File: config.mk
export PLATFORM = ihp-sg13g2
export DESIGN_NAME = sd_spi_responder
export DESIGN_NICKNAME = d
export VERILOG_FILES = /design/src/rtl/sd_spi_pkg.sv /design/src/rtl/spi_slave_sync.sv /design/src/rtl/sd_spi_responder.sv
export SDC_FILE = /design/constraint.sdc
export NUM_CORES = 1
export LEC_CHECK = 0
export ABC_CLOCK_PERIOD_IN_PS = 7350
export BUFFER_PORTS_ARGS = -buffer_cell sg13g2_buf_2
export CORE_MARGIN = 25
export CORE_UTILIZATION = 55
export CTS_BUF_LIST = sg13g2_buf_4
export DETAILED_ROUTE_END_ITERATION = 8
export PLACE_DENSITY = 0.77
export SYNTH_ARGS = -nofsm -noshare
export SYNTH_HDL_FRONTEND = slang
export SYNTH_SLANG_ARGS = --single-unit
File: constraint.sdc
create_clock -name clk -period 7.35 [get_ports clk]
set_clock_uncertainty 0.2 [all_clocks]
set_input_delay 0.735 -clock clk [delete_from_list [all_inputs] [get_ports clk]]
set_output_delay 0.735 -clock clk [all_outputs]
set_load 0.02 [all_outputs]
File: src/rtl/sd_spi_pkg.sv
`default_nettype none
// ============================================================================
// Module      : sd_spi_pkg
// Description : Shared constants and types for the SPI-mode SD-card responder.
//               Holds command indices, R1/token/OCR values and the FSM enum.
// Revision    : 1.0 - initial release
// ============================================================================
package sd_spi_pkg;

    // Command indices
    localparam logic [5:0] CMD0   = 6'd0;
    localparam logic [5:0] CMD8   = 6'd8;
    localparam logic [5:0] CMD16  = 6'd16;
    localparam logic [5:0] CMD17  = 6'd17;
    localparam logic [5:0] ACMD41 = 6'd41;
    localparam logic [5:0] CMD55  = 6'd55;
    localparam logic [5:0] CMD58  = 6'd58;

    // Response / token bytes
    localparam logic [7:0]  R1_READY    = 8'h00;
    localparam logic [7:0]  R1_IDLE     = 8'h01;
    localparam logic [7:0]  R1_ILLEGAL  = 8'h04;
    localparam logic [7:0]  TOKEN_START = 8'hFE;
    localparam logic [7:0]  IDLE_BYTE   = 8'hFF;
    localparam logic [31:0] OCR_SDHC    = 32'hC0FF8000;

    typedef enum logic [2:0] {
        RX_IDLE  = 3'd0,
        RX_CMD   = 3'd1,
        NCR      = 3'd2,
        RESP     = 3'd3,
        RD_WAIT  = 3'd4,
        RD_TOKEN = 3'd5,
        RD_DATA  = 3'd6,
        RD_CRC   = 3'd7
    } fsm_state_t;

    // R1 for a rejected command: illegal-command bit plus current idle flag
    function automatic logic [7:0] r1_illegal(input logic idle);
        return R1_ILLEGAL | {7'b0, idle};
    endfunction

endpackage
`default_nettype wire

File: src/rtl/spi_slave_sync.sv
`default_nettype none
// ============================================================================
// Module      : spi_slave_sync
// Description : Brings the asynchronous SPI pins into the clk domain with
//               two-flop synchronizers and detects SCLK edges.
// Ports       : clk, rst           - system clock, async active-high reset
//               sclk, cs, mosi     - raw SPI pins
//               sclk_rise/fall     - one-cycle pulses on synchronized edges
//               cs_n_s, mosi_s     - synchronized chip select / data
// Revision    : 1.0 - initial release
// ============================================================================
module spi_slave_sync (
    input  logic clk,
    input  logic rst,
    input  logic sclk,
    input  logic cs,
    input  logic mosi,
    output logic sclk_rise,
    output logic sclk_fall,
    output logic cs_n_s,
    output logic mosi_s
);

    // Third SCLK stage gives the previous synchronized value for edge detect
    logic [2:0] r_sclk;
    logic [1:0] r_cs;
    logic [1:0] r_mosi;

    always_ff @(posedge clk or posedge rst) begin
        if (rst) begin
            r_sclk <= 3'b000;
            r_cs   <= 2'b11;
            r_mosi <= 2'b11;
        end else begin
            r_sclk <= {r_sclk[1:0], sclk};
            r_cs   <= {r_cs[0], cs};
            r_mosi <= {r_mosi[0], mosi};
        end
    end

    assign sclk_rise = r_sclk[1] & ~r_sclk[2];
    assign sclk_fall = ~r_sclk[1] & r_sclk[2];
    assign cs_n_s    = r_cs[1];
    assign mosi_s    = r_mosi[1];

endmodule
`default_nettype wire

File: src/rtl/sd_spi_responder.sv
`default_nettype none
// ============================================================================
// Module      : sd_spi_responder
// Description : SPI-mode SD-card emulator. Decodes 6-byte command frames,
//               answers with R1/R3/R7 and serves 512-byte single-block reads
//               from an external byte memory (1-cycle read latency).
// Ports       : clk, rst               - system clock, async active-high reset
//               sclk, cs, mosi, miso   - SPI mode 0 slave pins (cs active low)
//               mem_addr, mem_rd       - {block, byte} read address + strobe
//               mem_data               - read data, valid 1 clk after mem_rd
//               card_ready             - set once ACMD41 reports ready
//               last_cmd               - index of last decoded command
// Revision    : 1.0 - initial release
// ============================================================================
module sd_spi_responder
    import sd_spi_pkg::*;
#(
    parameter int N_IDLE_POLLS  = 2,
    parameter int NCR_BYTES     = 1,
    parameter int RD_WAIT_BYTES = 2
) (
    input  logic        clk,
    input  logic        rst,
    input  logic        sclk,
    input  logic        cs,
    input  logic        mosi,
    output logic        miso,
    output logic [40:0] mem_addr,
    output logic        mem_rd,
    input  logic [7:0]  mem_data,
    output logic        card_ready,
    output logic [5:0]  last_cmd
);

    localparam logic [7:0] c_poll_limit = 8'(N_IDLE_POLLS);
    localparam logic [9:0] c_ncr_bytes  = 10'(NCR_BYTES);
    localparam logic [9:0] c_wait_bytes = 10'(RD_WAIT_BYTES);
    localparam logic [9:0] c_last_data  = 10'd511;

    logic w_sclk_rise, w_sclk_fall, w_cs_n_s, w_mosi_s;

    spi_slave_sync u_sync (
        .clk       (clk),
        .rst       (rst),
        .sclk      (sclk),
        .cs        (cs),
        .mosi      (mosi),
        .sclk_rise (w_sclk_rise),
        .sclk_fall (w_sclk_fall),
        .cs_n_s    (w_cs_n_s),
        .mosi_s    (w_mosi_s)
    );

    fsm_state_t  r_state;
    logic [2:0]  r_bit_cnt;
    logic [6:0]  r_rx_sr;
    logic [7:0]  r_tx_sr;
    logic [9:0]  r_cnt;          // per-state byte counter
    logic [5:0]  r_cmd;
    logic [31:0] r_arg;
    logic [39:0] r_resp;         // response bytes, next one in [39:32]
    logic [2:0]  r_resp_len;
    logic        r_rd_go;
    logic        r_idle;
    logic        r_app;
    logic [7:0]  r_poll;
    logic        r_fetch_pend;
    logic [9:0]  r_fetch_idx;    // bit 9 set once all 512 bytes are fetched
    logic        r_rd_q;
    logic [7:0]  r_data_buf;

    logic [7:0]  w_rx_byte;
    logic [7:0]  w_r1;
    logic [39:0] w_resp;
    logic [2:0]  w_resp_len;
    logic        w_rd_go;
    logic        w_idle_nx;
    logic        w_app_nx;
    logic [7:0]  w_poll_nx;
    logic        w_ready_nx;

    assign w_rx_byte = {r_rx_sr, w_mosi_s};
    assign w_r1      = {7'b0, r_idle};

    // Command decode, evaluated when the CRC byte completes the frame
    always_comb begin
        w_resp     = {r1_illegal(r_idle), 32'hFFFF_FFFF};
        w_resp_len = 3'd1;
        w_rd_go    = 1'b0;
        w_idle_nx  = r_idle;
        w_app_nx   = 1'b0;
        w_poll_nx  = r_poll;
        w_ready_nx = card_ready;
        if (r_app && (r_cmd == ACMD41)) begin
            if (r_poll != 8'hFF) begin
                w_poll_nx = r_poll + 8'd1;
            end
            if (r_poll < c_poll_limit) begin
                w_resp[39:32] = R1_IDLE;
            end else begin
                w_resp[39:32] = R1_READY;
                w_idle_nx     = 1'b0;
                w_ready_nx    = 1'b1;
            end
        end else if (!r_app) begin
            case (r_cmd)
                CMD0: begin
                    w_resp[39:32] = R1_IDLE;
                    w_idle_nx     = 1'b1;
                    w_ready_nx    = 1'b0;
                end
                CMD8: begin
                    w_resp     = {w_r1, 8'h00, 8'h00, {4'h0, r_arg[11:8]}, r_arg[7:0]};
                    w_resp_len = 3'd5;
                end
                CMD55: begin
                    w_resp[39:32] = w_r1;
                    w_app_nx      = 1'b1;
                end
                CMD58: begin
                    w_resp     = {w_r1, OCR_SDHC};
                    w_resp_len = 3'd5;
                end
                CMD16: begin
                    w_resp[39:32] = w_r1;
                end
                CMD17: begin
                    if (r_idle) begin
                        w_resp[39:32] = R1_ILLEGAL | R1_IDLE;
                    end else begin
                        w_resp[39:32] = R1_READY;
                        w_rd_go       = 1'b1;
                    end
                end
                default: begin
                    w_resp[39:32] = r1_illegal(r_idle);
                end
            endcase
        end
    end

    always_ff @(posedge clk or posedge rst) begin
        if (rst) begin
            miso         <= 1'b1;
            mem_addr     <= '0;
            mem_rd       <= 1'b0;
            card_ready   <= 1'b0;
            last_cmd     <= '0;
            r_state      <= RX_IDLE;
            r_bit_cnt    <= '0;
            r_rx_sr      <= '0;
            r_tx_sr      <= IDLE_BYTE;
            r_cnt        <= '0;
            r_cmd        <= '0;
            r_arg        <= '0;
            r_resp       <= '1;
            r_resp_len   <= 3'd1;
            r_rd_go      <= 1'b0;
            r_idle       <= 1'b1;
            r_app        <= 1'b0;
            r_poll       <= '0;
            r_fetch_pend <= 1'b0;
            r_fetch_idx  <= '0;
            r_rd_q       <= 1'b0;
            r_data_buf   <= 8'hFF;
        end else begin
            mem_rd <= 1'b0;
            r_rd_q <= mem_rd;
            if (r_rd_q) begin
                r_data_buf <= mem_data;
            end

            // One prefetch per loaded data byte, issued the cycle after the load
            if (r_fetch_pend) begin
                r_fetch_pend <= 1'b0;
                if (!r_fetch_idx[9]) begin
                    mem_rd      <= 1'b1;
                    mem_addr    <= {r_arg, r_fetch_idx[8:0]};
                    r_fetch_idx <= r_fetch_idx + 10'd1;
                end
            end

            if (w_cs_n_s) begin
                miso         <= 1'b1;
                r_tx_sr      <= IDLE_BYTE;
                r_bit_cnt    <= '0;
                r_state      <= RX_IDLE;
                r_fetch_pend <= 1'b0;
            end else begin
                if (w_sclk_fall) begin
                    miso    <= r_tx_sr[7];
                    r_tx_sr <= {r_tx_sr[6:0], 1'b1};
                end
                if (w_sclk_rise) begin
                    r_rx_sr   <= w_rx_byte[6:0];
                    r_bit_cnt <= r_bit_cnt + 3'd1;
                    if (r_bit_cnt == 3'd7) begin
                        // Byte boundary: consume RX byte, load the next TX byte
                        r_tx_sr <= IDLE_BYTE;
                        case (r_state)
                            RX_IDLE: begin
                                if (w_rx_byte[7:6] == 2'b01) begin
                                    r_cmd   <= w_rx_byte[5:0];
                                    r_cnt   <= '0;
                                    r_state <= RX_CMD;
                                end
                            end
                            RX_CMD: begin
                                if (r_cnt < 10'd4) begin
                                    r_arg <= {r_arg[23:0], w_rx_byte};
                                    r_cnt <= r_cnt + 10'd1;
                                end else begin
                                    r_resp     <= w_resp;
                                    r_resp_len <= w_resp_len;
                                    r_rd_go    <= w_rd_go;
                                    r_idle     <= w_idle_nx;
                                    r_app      <= w_app_nx;
                                    r_poll     <= w_poll_nx;
                                    card_ready <= w_ready_nx;
                                    last_cmd   <= r_cmd;
                                    r_cnt      <= 10'd1;
                                    r_state    <= NCR;
                                end
                            end
                            NCR: begin
                                if (r_cnt >= c_ncr_bytes) begin
                                    r_tx_sr <= r_resp[39:32];
                                    r_resp  <= {r_resp[31:0], 8'hFF};
                                    r_cnt   <= 10'd1;
                                    r_state <= RESP;
                                end else begin
                                    r_cnt <= r_cnt + 10'd1;
                                end
                            end
                            RESP: begin
                                if (r_cnt < {7'b0, r_resp_len}) begin
                                    r_tx_sr <= r_resp[39:32];
                                    r_resp  <= {r_resp[31:0], 8'hFF};
                                    r_cnt   <= r_cnt + 10'd1;
                                end else if (r_rd_go) begin
                                    r_cnt   <= 10'd1;
                                    r_state <= RD_WAIT;
                                end else begin
                                    r_state <= RX_IDLE;
                                end
                            end
                            RD_WAIT: begin
                                if (r_cnt >= c_wait_bytes) begin
                                    r_tx_sr      <= TOKEN_START;
                                    r_fetch_idx  <= '0;
                                    r_fetch_pend <= 1'b1;
                                    r_state      <= RD_TOKEN;
                                end else begin
                                    r_cnt <= r_cnt + 10'd1;
                                end
                            end
                            RD_TOKEN: begin
                                r_tx_sr      <= r_data_buf;
                                r_cnt        <= '0;
                                r_fetch_pend <= 1'b1;
                                r_state      <= RD_DATA;
                            end
                            RD_DATA: begin
                                if (r_cnt == c_last_data) begin
                                    r_cnt   <= '0;
                                    r_state <= RD_CRC;
                                end else begin
                                    r_tx_sr      <= r_data_buf;
                                    r_cnt        <= r_cnt + 10'd1;
                                    r_fetch_pend <= 1'b1;
                                end
                            end
                            RD_CRC: begin
                                if (r_cnt == 10'd0) begin
                                    r_cnt <= 10'd1;
                                end else begin
                                    r_state <= RX_IDLE;
                                end
                            end
                            default: begin
                                r_state <= RX_IDLE;
                            end
                        endcase
                    end
                end
            end
        end
    end

endmodule
`default_nettype wire

==> metrics, run 1 <==
status finished with violations; failing checks max-fanout violations; P per Cell Area 115 nW/µm²; Netlist cell types 31; Gate Count Post-Synth 785; post-CTS setup buffer count 0; number of diodes 0; Critical R2R Launch r_cnt[2]; crit path from r_cnt[2]; CP endpoint r_resp[0]; Layout Nets 928; io pins 63; total gr overflow 0; R2R cell count 11; Slew Viols, Final 0; placed insts 864; Post-Syn Area 16100 µm²; Die Span Y 221 µm; Synth area leaders dfrbpq_1 (60%), mux2_1 (13%), o21ai_1 (5.0%); worst slew pin tran 486 ps; Final ANT Viol Nets 0; RSZ-0062 raised after global routing no; Seq/Total Area, Yosys 60.4%; layout cell share with drive strength beyond 1 12.7%; Synth top area share 60.4%; drt first pass iters 4; worst hold margin 1.71 ps; top-count cell post-synth dfrbpq_1; Critical Path Sink Type flip-flop; sw frac 13.9%; initial drt markers 357; die extent in x 221 µm; first-pass GRT wire length 41500 µm; CP max FO 7; Place WS 4810 ps; antenna violations before repair 0; core area 28300 µm²; net switching power figure 278 µW; Hold Vio Cnt, Final 0; Reg area 9700 µm²; non-filler cells, final 919; Residual DRC 0; CTS buffer count 49; power share of the combinational group 1.9%; Seq cells post-synth 198; crit path DAT 2450 ps; Resize count post-CTS 0; WP data required 7430 ps; CTS tree built; clock-pin slew on the worst setup and hold paths 50 ps; I/O Buffers 62; largest net degree at the start of global routing 17; cell taking the most area after synthesis dfrbpq_1; Leak 787 nW; Max Fclk 0.422 GHz; Vias per Instance 6.63; CP Class flip-flop to flip-flop; Mapped Nets 798; WL/cell 28.1 µm; Routability Congestion 0.490; endpoints failing setup 0; Clock power frac 24.6%; Mapped Avg Cell Area 20.5 µm²; row cnt 44; critical path startpoint category flip-flop; Worst-Skew Late Latency 400 ps; Period minus WS final 2370 ps; hold_buf cts 0; area of the multi-input gates 5740 µm²; max-cap viol count 0; r2r setup slk 4980 ps; P_int 1.73 mW; Worst R2R End r_resp[0]; Area Overhead vs Synth 8.38%; Post-Route WL 25800 µm; die area 48800 µm²; # fillers 1354; GRT Util Overall 7.15%; Max Root-Sink Buffers 3; vias in the first global route 6341; # H-tree levels 5; Worst Slack Setup Final 4980 ps; hpwl dp 19700 µm; Initial Util 56.7%; Seq pwr share 73.6%; Tapcells 0; clock tree root driver cell buf_4; total power 2.01 mW; Post-synth top flop dfrbpq_1; Worst Hold Class flip-flop to flip-flop; via count 6092; Syn. warnings 1; setup TNS 0 ps; Max-slew headroom 80.6%; clock sinks 198; Tcrit/Tclk final 32.2%; worst vdd ir 2.41 mV; top cells by count, synth dfrbpq_1 (198), mux2_1 (111), o21ai_1 (89); max-fanout violation count 1
[cells by family (layout without fill, tap and decap cells)]
family | Yosys count | after routing | synth area share, %
and+or+nand+nor | 235 | 235 | 13.2
buffers and inverters | 79 | 213 | 3.86
xor gates and xnor gates | 19 | 19 | 1.72
DFF | 198 | 198 | 60.4
AOI/OAI and AO/OA | 143 | 143 | 8.35
muxes | 111 | 111 | 12.5
[layer usage]
metal / track usage (%) / wire, µm / up-vias
Metal5: 0 / 43 / -
Metal4: 0.0815 / 531 / 4
Metal3: 10.8 / 11000 / 105
Metal2: 18.5 / 14200 / 2854
Metal1: - / - / 3129
[worst min-delay path by stage]
stage | startpoint | end | depth (start not counted)
after floorplan | u_sync.r_cs[0] | u_sync.r_cs[1] | 0
after global placement | u_sync.r_mosi[0] | u_sync.r_mosi[1] | 0
after detailed placement | u_sync.r_mosi[0] | u_sync.r_mosi[1] | 0
after CTS | u_sync.r_cs[0] | u_sync.r_cs[1] | 0
after global routing | u_sync.r_cs[0] | u_sync.r_cs[1] | 0
final | u_sync.r_mosi[0] | u_sync.r_mosi[1] | 0
[worst max-delay path: stages (launching register included)]
cell      delay [ps]
dfrbpq_1         220
buf_1            140
nor4_1           250
nand2_1          190
a21o_1           160
nand4_1           80
buf_1            170
buf_1            160
buf_1            150
buf_1            160
buf_1            180
mux2_1           190
[per-stage QoR]
| stage | utilization (%) | instance area (µm²) |
|---|---|---|
| finish | 61.4 | 17400 |
| global placement | 58.8 | 16700 |
| floorplan | - | 16100 |
| detailed placement | 58.8 | 16700 |
| global route | 61.4 | 17400 |
| CTS | 61.4 | 17400 |
[state kept, by name, indices dropped and copies added, names as in the netlist, 7 cells and up]
register / cells
r_cnt: 10
r_arg: 32
r_resp: 40
r_tx_sr: 8
r_poll: 8
r_fetch_idx: 10
r_rx_sr: 7
mem_addr: 41
r_data_buf: 8
[cell type report]
cell class	count	area share, %
sequential	198	55.7
multi-input combinational	508	33.0
timing repair buffer	138	6.40
clock buffer	49	4.09
inverter	20	0.625
clock inverter	6	0.188
[layout by cell type, fill, tap and decap left out, drive strengths merged]
cell type and instances:
dfrbpq 198, a22oi 2, buf 187, and3 5
nand3b 5, a221oi 2, a21o 8, nor2b 9
nand2b 19, a21oi 42, or3 3, or2 2
nand4 10, nor4 6, nand3 19, nor2 40
and4 8, xor2 8, inv 26, or4 3
nand2 71, xnor2 11, mux2 111, o21ai 89
nor3 13, and2 22
[power by group through the flow]
stage / registers (mW) / logic [mW] / clock network, mW
floorplan: 1.50 / 0.0255 / 0
global placement: 1.50 / 0.0356 / 0
detailed placement: 1.50 / 0.0376 / 0
CTS: 1.48 / 0.0379 / 0.501
global route: 1.48 / 0.0407 / 0.547
finish: 1.48 / 0.0374 / 0.493
No activity file was read; power rests on OpenSTA's default activity.
==> run 2, diff against run 1 <==
--- a/config.mk
+++ b/config.mk
@@ -5,7 +5,7 @@
 export SDC_FILE = /design/constraint.sdc
 export NUM_CORES = 1
 export LEC_CHECK = 0
-export ABC_CLOCK_PERIOD_IN_PS = 7350
+export ABC_CLOCK_PERIOD_IN_PS = 2450
 export BUFFER_PORTS_ARGS = -buffer_cell sg13g2_buf_2
 export CORE_MARGIN = 25
 export CORE_UTILIZATION = 55
==> constraint.sdc (replaced) <==
create_clock -name clk -period 2.45 [get_ports clk]
set_clock_uncertainty 0.2 [all_clocks]
set_input_delay 0.245 -clock clk [delete_from_list [all_inputs] [get_ports clk]]
set_output_delay 0.245 -clock clk [all_outputs]
set_load 0.02 [all_outputs]
==> metrics, run 2 (synthesized netlist as in run 1, its figures left out) <==
crit path DAT 2060 ps (-390 ps); status finished with violations; Metal2 Use GR 18.2% (-0.35 points); post-CTS setup buffer count 0 (unchanged); Worst Slack Setup Final 452 ps (-4530 ps); non-filler cells, final 936 (+1.8%); hpwl dp 19600 µm (about the same); CP Class flip-flop to flip-flop; CTS tree built; Critical R2R Launch r_cnt[2]; largest net degree at the start of global routing 17 (unchanged); max-fanout violation count 1 (unchanged); Largest regs mem_addr: 41 flops, r_resp: 40 flops, r_arg: 32 flops; Place WS 539 ps (-4270 ps); I/O Buffers 62 (unchanged); Routability Congestion 0.504 (+2.9%); Metal4 global-route usage 0.417% (+0.34 points); layer with the highest usage Metal2; clock sinks 198 (unchanged); drt first pass iters 5 (+1); Initial Util 56.7% (unchanged); post-layout util 62.3% (+0.84 points); worst slew pin tran 484 ps (-2.58 ps); Period minus WS final 2000 ps (-372 ps); first-pass GRT wire length 41900 µm (+0.97%); clock tree root driver cell buf_4; number of diodes 0 (unchanged); Worst Hold Class flip-flop to flip-flop; initial drt markers 296 (-17%); Leak 769 nW (-2.4%); RSZ-0062 raised after global routing no; Clock power frac 24.4% (-0.2 points); Worst R2R End r_resp[8]; most frequent cells in the layout dfrbpq_1 (198), mux2_1 (111), o21ai_1 (89), buf_1 (79), nand2_1 (69); # H-tree levels 5 (unchanged); layout cell share with drive strength beyond 1 12.8% (+0.089 points); Top reg by flops mem_addr; CTS buffer count 49 (unchanged); P per Cell Area 342 nW/µm² (+200%); Seq pwr share 73.5% (about the same); Worst-Skew Late Latency 400 ps (about the same); Hold Startpoint u_sync.r_mosi[0]; Layout Nets 945 (+1.8%); crit path from r_cnt[2]; via count 6158 (+1.1%); power share of the combinational group 2.0% (about the same); Largest register FFs 41 (unchanged); P_int 5.20 mW (+200%); Non-Filler Cell Area, Final 17600 µm² (+1.4%); CP max FO 8 (+1); DP Area 16700 µm² (+0.25%); Resize count post-CTS 0 (unchanged); Vias per Instance 6.58 (-0.75%); antenna violations before repair 0 (unchanged); total gr overflow 0 (unchanged); Tcrit/Tclk final 81.5% (+49 points); R2R cell count 8 (-3); Metal3 GRT Util 11.2% (+0.34 points); critical path startpoint category flip-flop; setup TNS 0 ps (unchanged); WP data required 2520 ps (-4910 ps); max-cap viol count 0 (unchanged); failing checks negative hold slack, max-fanout violations; GRT Util Overall 7.25% (+0.092 points); net switching power figure 833 µW (+200%); Hold Vio Cnt, Final 1 (+1); placed insts 869 (+0.58%); Residual DRC 0 (unchanged); r2r setup slk 450 ps (-4530 ps); Die Span Y 221 µm (unchanged); worst hold margin -0.320 ps (-2.03 ps); vias in the first global route 6352 (+0.17%); core area 28300 µm² (unchanged); Max-slew headroom 80.7% (+0.10 points); Slew Viols, Final 0 (unchanged); Max Fclk 0.501 GHz (+19%); Min-Delay Path Depth 0 (unchanged); Critical Path Sink Type flip-flop; Final ANT Viol Nets 0 (unchanged); Tapcells 0 (unchanged); Post-Route WL 26100 µm (+1.2%); clock-pin slew on the worst setup and hold paths 50 ps (about the same); commonest non-fill, non-tap cell in the layout dfrbpq_1; hold endpoint u_sync.r_mosi[1]; row cnt 44 (unchanged); endpoints failing setup 0 (unchanged); sw frac 13.8% (-0.054 points); die area 48800 µm² (unchanged); io pins 63 (unchanged); die extent in x 221 µm (unchanged); total power 6.03 mW (+200%); Max Root-Sink Buffers 3 (unchanged); Area Overhead vs Synth 9.86%; worst vdd ir 6.74 mV (+180%); WL/cell 27.9 µm (-0.63%)
==> run 2: cell count changes in the layout (fill, tap and decap cells not counted) <==
cell	previous run	this run
inv_2	0	1
dlygate4sd3_1	0	12
buf_1	76	79
buf_2	62	64
inv_1	26	25
==> run 2: worst max-delay path, stage by stage (launching register included) <==
cell and delay (ps):
dfrbpq_1 200, buf_1 130, nor3_1 180, a21oi_1 130, o21ai_1 130, nand4_1 360
buf_1 230, buf_1 170, o21ai_1 130
==> run 2: worst max path at each step <==
| stage | cells past startpoint | end |
|---|---|---|
| 2_1_floorplan | 1 | card_ready |
| 3_3_place_gp | 8 | r_cnt[6] |
| 3_5_place_dp | 6 | r_arg[5] |
| 4_1_cts | 6 | r_arg[5] |
| 5_1_grt | 6 | r_resp[8] |
| 6_report | 8 | r_resp[8] |
==> run 2: power by group through the flow <==
stage / clock network (mW) / logic, mW / registers [mW]
after floorplan: 0 / 0.0763 / 4.49
after global placement: 0 / 0.109 / 4.49
after detailed placement: 0 / 0.111 / 4.49
after CTS: 1.49 / 0.124 / 4.43
after global routing: 1.63 / 0.136 / 4.43
final: 1.47 / 0.123 / 4.43
==> run 2: metal layers <==
layer   share of wire [%]  wire [µm]
Metal2                 54      14000
Metal3                 42      11000
Metal4                3.8       1000
Metal5               0.19         49
==> run 2: final cells by class <==
type	count	area (µm²)
fillers	1375	10700
multi-input cells	508	5740
clock inverters	6	32.7
flip-flops and latches	198	9700
clock buffers	49	711
inverters	20	111
repair buffers	155	1350
==> run 2: timing repair <==
action	4_1_cts	5_1_grt
endpoints found under the setup margin	0	0
hold endpoints to repair	12	0
hold buffers	12	0
==> run 3, diff against run 2 <==
--- a/config.mk
+++ b/config.mk
@@ -5,13 +5,14 @@
 export SDC_FILE = /design/constraint.sdc
 export NUM_CORES = 1
 export LEC_CHECK = 0
-export ABC_CLOCK_PERIOD_IN_PS = 2450
+export ABC_AREA = 1
+export ABC_CLOCK_PERIOD_IN_PS = 1650
 export BUFFER_PORTS_ARGS = -buffer_cell sg13g2_buf_2
 export CORE_MARGIN = 25
 export CORE_UTILIZATION = 55
 export CTS_BUF_LIST = sg13g2_buf_4
 export DETAILED_ROUTE_END_ITERATION = 8
-export PLACE_DENSITY = 0.77
+export PLACE_DENSITY = 0.8
 export SYNTH_ARGS = -nofsm -noshare
 export SYNTH_HDL_FRONTEND = slang
 export SYNTH_SLANG_ARGS = --single-unit
==> constraint.sdc (replaced) <==
create_clock -name clk -period 1.65 [get_ports clk]
set_clock_uncertainty 0.2 [all_clocks]
set_input_delay 0.165 -clock clk [delete_from_list [all_inputs] [get_ports clk]]
set_output_delay 0.165 -clock clk [all_outputs]
set_load 0.02 [all_outputs]
==> metrics, run 3 <==
status finished with violations; failing checks negative hold slack, max-fanout violations; Worst R2R End r_resp[9]; placed insts 1101 (+27%); CP max FO 8 (unchanged); Vias per Instance 5.93 (-9.9%); setup TNS 0 ps (unchanged); number of diodes 0 (unchanged); Hold Startpoint u_sync.r_mosi[0]; net switching power figure 1.25 mW (+50%); Netlist cell types 30 (-3.2%); # fillers 1388 (+0.95%); die extent in x 221 µm (about the same); area of the multi-input gates 5350 µm² (-6.9%); power share of the combinational group 2.3% (+0.3 points); CTS buffer count 49 (unchanged); Min-Delay Path Depth 0 (unchanged); Synth top area share 60.5% (+0.083 points); Synth area leaders dfrbpq_1 (60%), o21ai_1 (7.1%), nand2_1 (6.7%); crit path max-delay cell type dfrbpq_1; Max Root-Sink Buffers 3 (unchanged); Syn. warnings 1 (unchanged); Routability Congestion 0.476 (-5.7%); top cells by count, synth dfrbpq_1 (198), nand2_1 (147), o21ai_1 (125); crit path from r_state[0]; Seq/Total Area, Yosys 60.5% (+0.083 points); wire length on Metal2 15200 µm (+8.4%); hold endpoint u_sync.r_mosi[1]; most frequent cells in the layout dfrbpq_1 (193), nand2_1 (144), o21ai_1 (125), inv_1 (119), buf_1 (113); Clock power frac 24.6% (+0.2 points); Seq pwr share 73.1% (-0.4 points); RSZ-0062 raised after global routing yes; Max-slew headroom 87.5% (+6.8 points); clock sinks 198 (unchanged); DR WL Metal4 653 µm (-35%); Mapped Avg Cell Area 16.7 µm² (-18%); critical path startpoint category flip-flop; Leak 716 nW (-6.9%); DP Area 17200 µm² (+3.2%); hpwl dp 20200 µm (+2.8%); Worst-Skew Late Latency 400 ps (about the same); Worst Hold Class flip-flop to flip-flop; Worst Slack Setup Final 63.8 ps (-388 ps); worst hold margin -1.28 ps (-0.961 ps); r2r setup slk 60 ps (-390 ps); cell taking the most area after synthesis dfrbpq_1; Max Fclk 0.630 GHz (+26%); R2R cell count 10 (+2); Largest register FFs 41 (unchanged); P per Cell Area 485 nW/µm² (+42%); Hold Vio Cnt, Final 1 (unchanged); CTS tree built; P_int 7.68 mW (+48%); largest net degree at the start of global routing 17 (unchanged); Residual DRC 0 (unchanged); Top reg by flops mem_addr; clock tree root driver cell buf_4; initial drt markers 350 (+18%); Critical Path, Cell by Cell inv_2 -> nor3_1 -> buf_1 -> nand2_1 -> nand2_1 -> nor3_2 -> buf_2 -> buf_4 -> and3_1 -> a21oi_1; Non-Filler Cell Area, Final 18400 µm² (+4.4%); Mapped Nets 972 (+22%); most used cell, CP nand2_1; die area 48700 µm² (-0.10%); crit path DAT 1660 ps (-400 ps); Area Overhead vs Synth 14.8%; commonest non-fill, non-tap cell in the layout dfrbpq_1; Final ANT Viol Nets 0 (unchanged); WP data required 1720 ps (-800 ps); Tapcells 0 (unchanged); Metal3 WL 11300 µm (+2.2%); Critical R2R Launch r_state[0]; Post-Route WL 27100 µm (+3.9%); Layout Nets 1197 (+27%); core area 28300 µm² (-0.28%); Post-synth top flop dfrbpq_1; sw frac 14.0% (+0.21 points); # H-tree levels 5 (unchanged); I/O Buffers 62 (unchanged); Place WS 45.0 ps (-494 ps); Seq cells post-synth 198 (unchanged); Slew Viols, Final 0 (unchanged); vias in the first global route 6988 (+10%); first-pass GRT wire length 43600 µm (+4.1%); drt first pass iters 4 (-1); worst vdd ir 8.49 mV (+26%); Die Span Y 221 µm (about the same); CP Class flip-flop to flip-flop; Gate Count Post-Synth 959 (+22%); worst slew pin tran 313 ps (-171 ps); endpoints failing setup 0 (unchanged); top-count cell post-synth dfrbpq_1; max-cap viol count 0 (unchanged); io pins 63 (unchanged); via count 7040 (+14%); Initial Util 56.8% (+0.083 points); GRT Util Overall 7.53% (+0.28 points); CP peak stage delay 220 ps (-140 ps); Critical Path Sink Type flip-flop; Post-Syn Area 16000 µm² (-0.14%); row cnt 44 (unchanged); layout cell share with drive strength beyond 1 15.4% (+2.6 points); antenna violations before repair 0 (unchanged); clock-pin slew on the worst setup and hold paths 60 ps (about the same); max-fanout violation count 1 (unchanged); total gr overflow 0 (unchanged); Largest regs mem_addr: 41 flops, r_resp: 40 flops, r_arg: 32 flops; WL/cell 22.8 µm (-18%); Reg area 9710 µm² (about the same); non-filler cells, final 1188 (+27%); Tcrit/Tclk final 96.1% (+15 points); Period minus WS final 1590 ps (-412 ps)
==> run 3: cell count changes in the layout (fill, tap and decap cells not counted), sizes merged, moves of 11 or more <==
cell	change
a21oi	+36
and2	-20
buf	+58
inv	+104
mux2	-98
nand2	+83
nand2b	-11
nand3	+20
nor2	+65
o21ai	+36
==> run 3: worst max-delay path by stage <==
stage | slack, ps | end
floorplan | 210 | card_ready
global placement | 70 | r_cnt[8]
detailed placement | 40 | r_cnt[8]
CTS | 20 | r_cnt[8]
global route | -60 | r_cnt[3]
finish | 60 | r_resp[9]
==> run 3: power by group through the flow <==
| stage | combinational [mW] | clock, mW | sequential (mW) |
|---|---|---|---|
| floorplan | 0.111 | 0 | 6.61 |
| global placement | 0.178 | 0 | 6.61 |
| detailed placement | 0.184 | 0 | 6.61 |
| CTS | 0.204 | 2.23 | 6.52 |
| global route | 0.226 | 2.42 | 6.52 |
| finish | 0.205 | 2.20 | 6.53 |
==> run 3: layer usage <==
layer   track usage (%)  vias to the layer above
Metal1                -                     3742
Metal2             19.8                     3163
Metal3             11.2                      133
Metal4           0.0363                        2
Metal5                0                        -
==> run 3: final cells by class <==
cell class | instances | share of cell area [%]
Sequential cell | 198 | 52.7
Clock buffer | 49 | 3.86
Multi-Input combinational cell | 596 | 29.0
Clock inverter | 6 | 0.177
Inverter | 124 | 3.79
Timing Repair Buffer | 215 | 10.4
==> run 3: per-stage QoR <==
step                util, %  power (mW)
global placement       61.0        6.79
floorplan                 -        6.72
finish                 65.2        8.93
detailed placement     61.0        6.80
global route           65.2        9.16
CTS                    64.4        8.96
==> run 3: cell families (layout without fill, tap and decap cells) <==
kind of cell / Yosys count / in the layout / synth area share, %
AND/OR/NAND/NOR: 349 / 349 / 17.7
AO/OA/AOI/OAI: 224 / 224 / 13.1
flip-flops: 198 / 198 / 60.5
buffers and inverters: 165 / 394 / 6.44
multiplexers: 13 / 13 / 1.47
XOR/XNOR: 10 / 10 / 0.905
==> run 3: critical path: cells and delay by family (launching register included) <==
kind | cells | cell delay, ps
AO/OA/AOI/OAI | 1 | 40
buffers and inverters | 4 | 430
flip-flops | 1 | 220
AND/OR/NAND/NOR | 5 | 560
==> run 3: repair_timing <==
item | in CTS | in global routing
endpoints found under the setup margin | 0 | 89
gates resized for setup | 0 | 25
endpoints found under the hold margin | 28 | 1
hold buffers | 13 | 1
setup buffers | 0 | 18
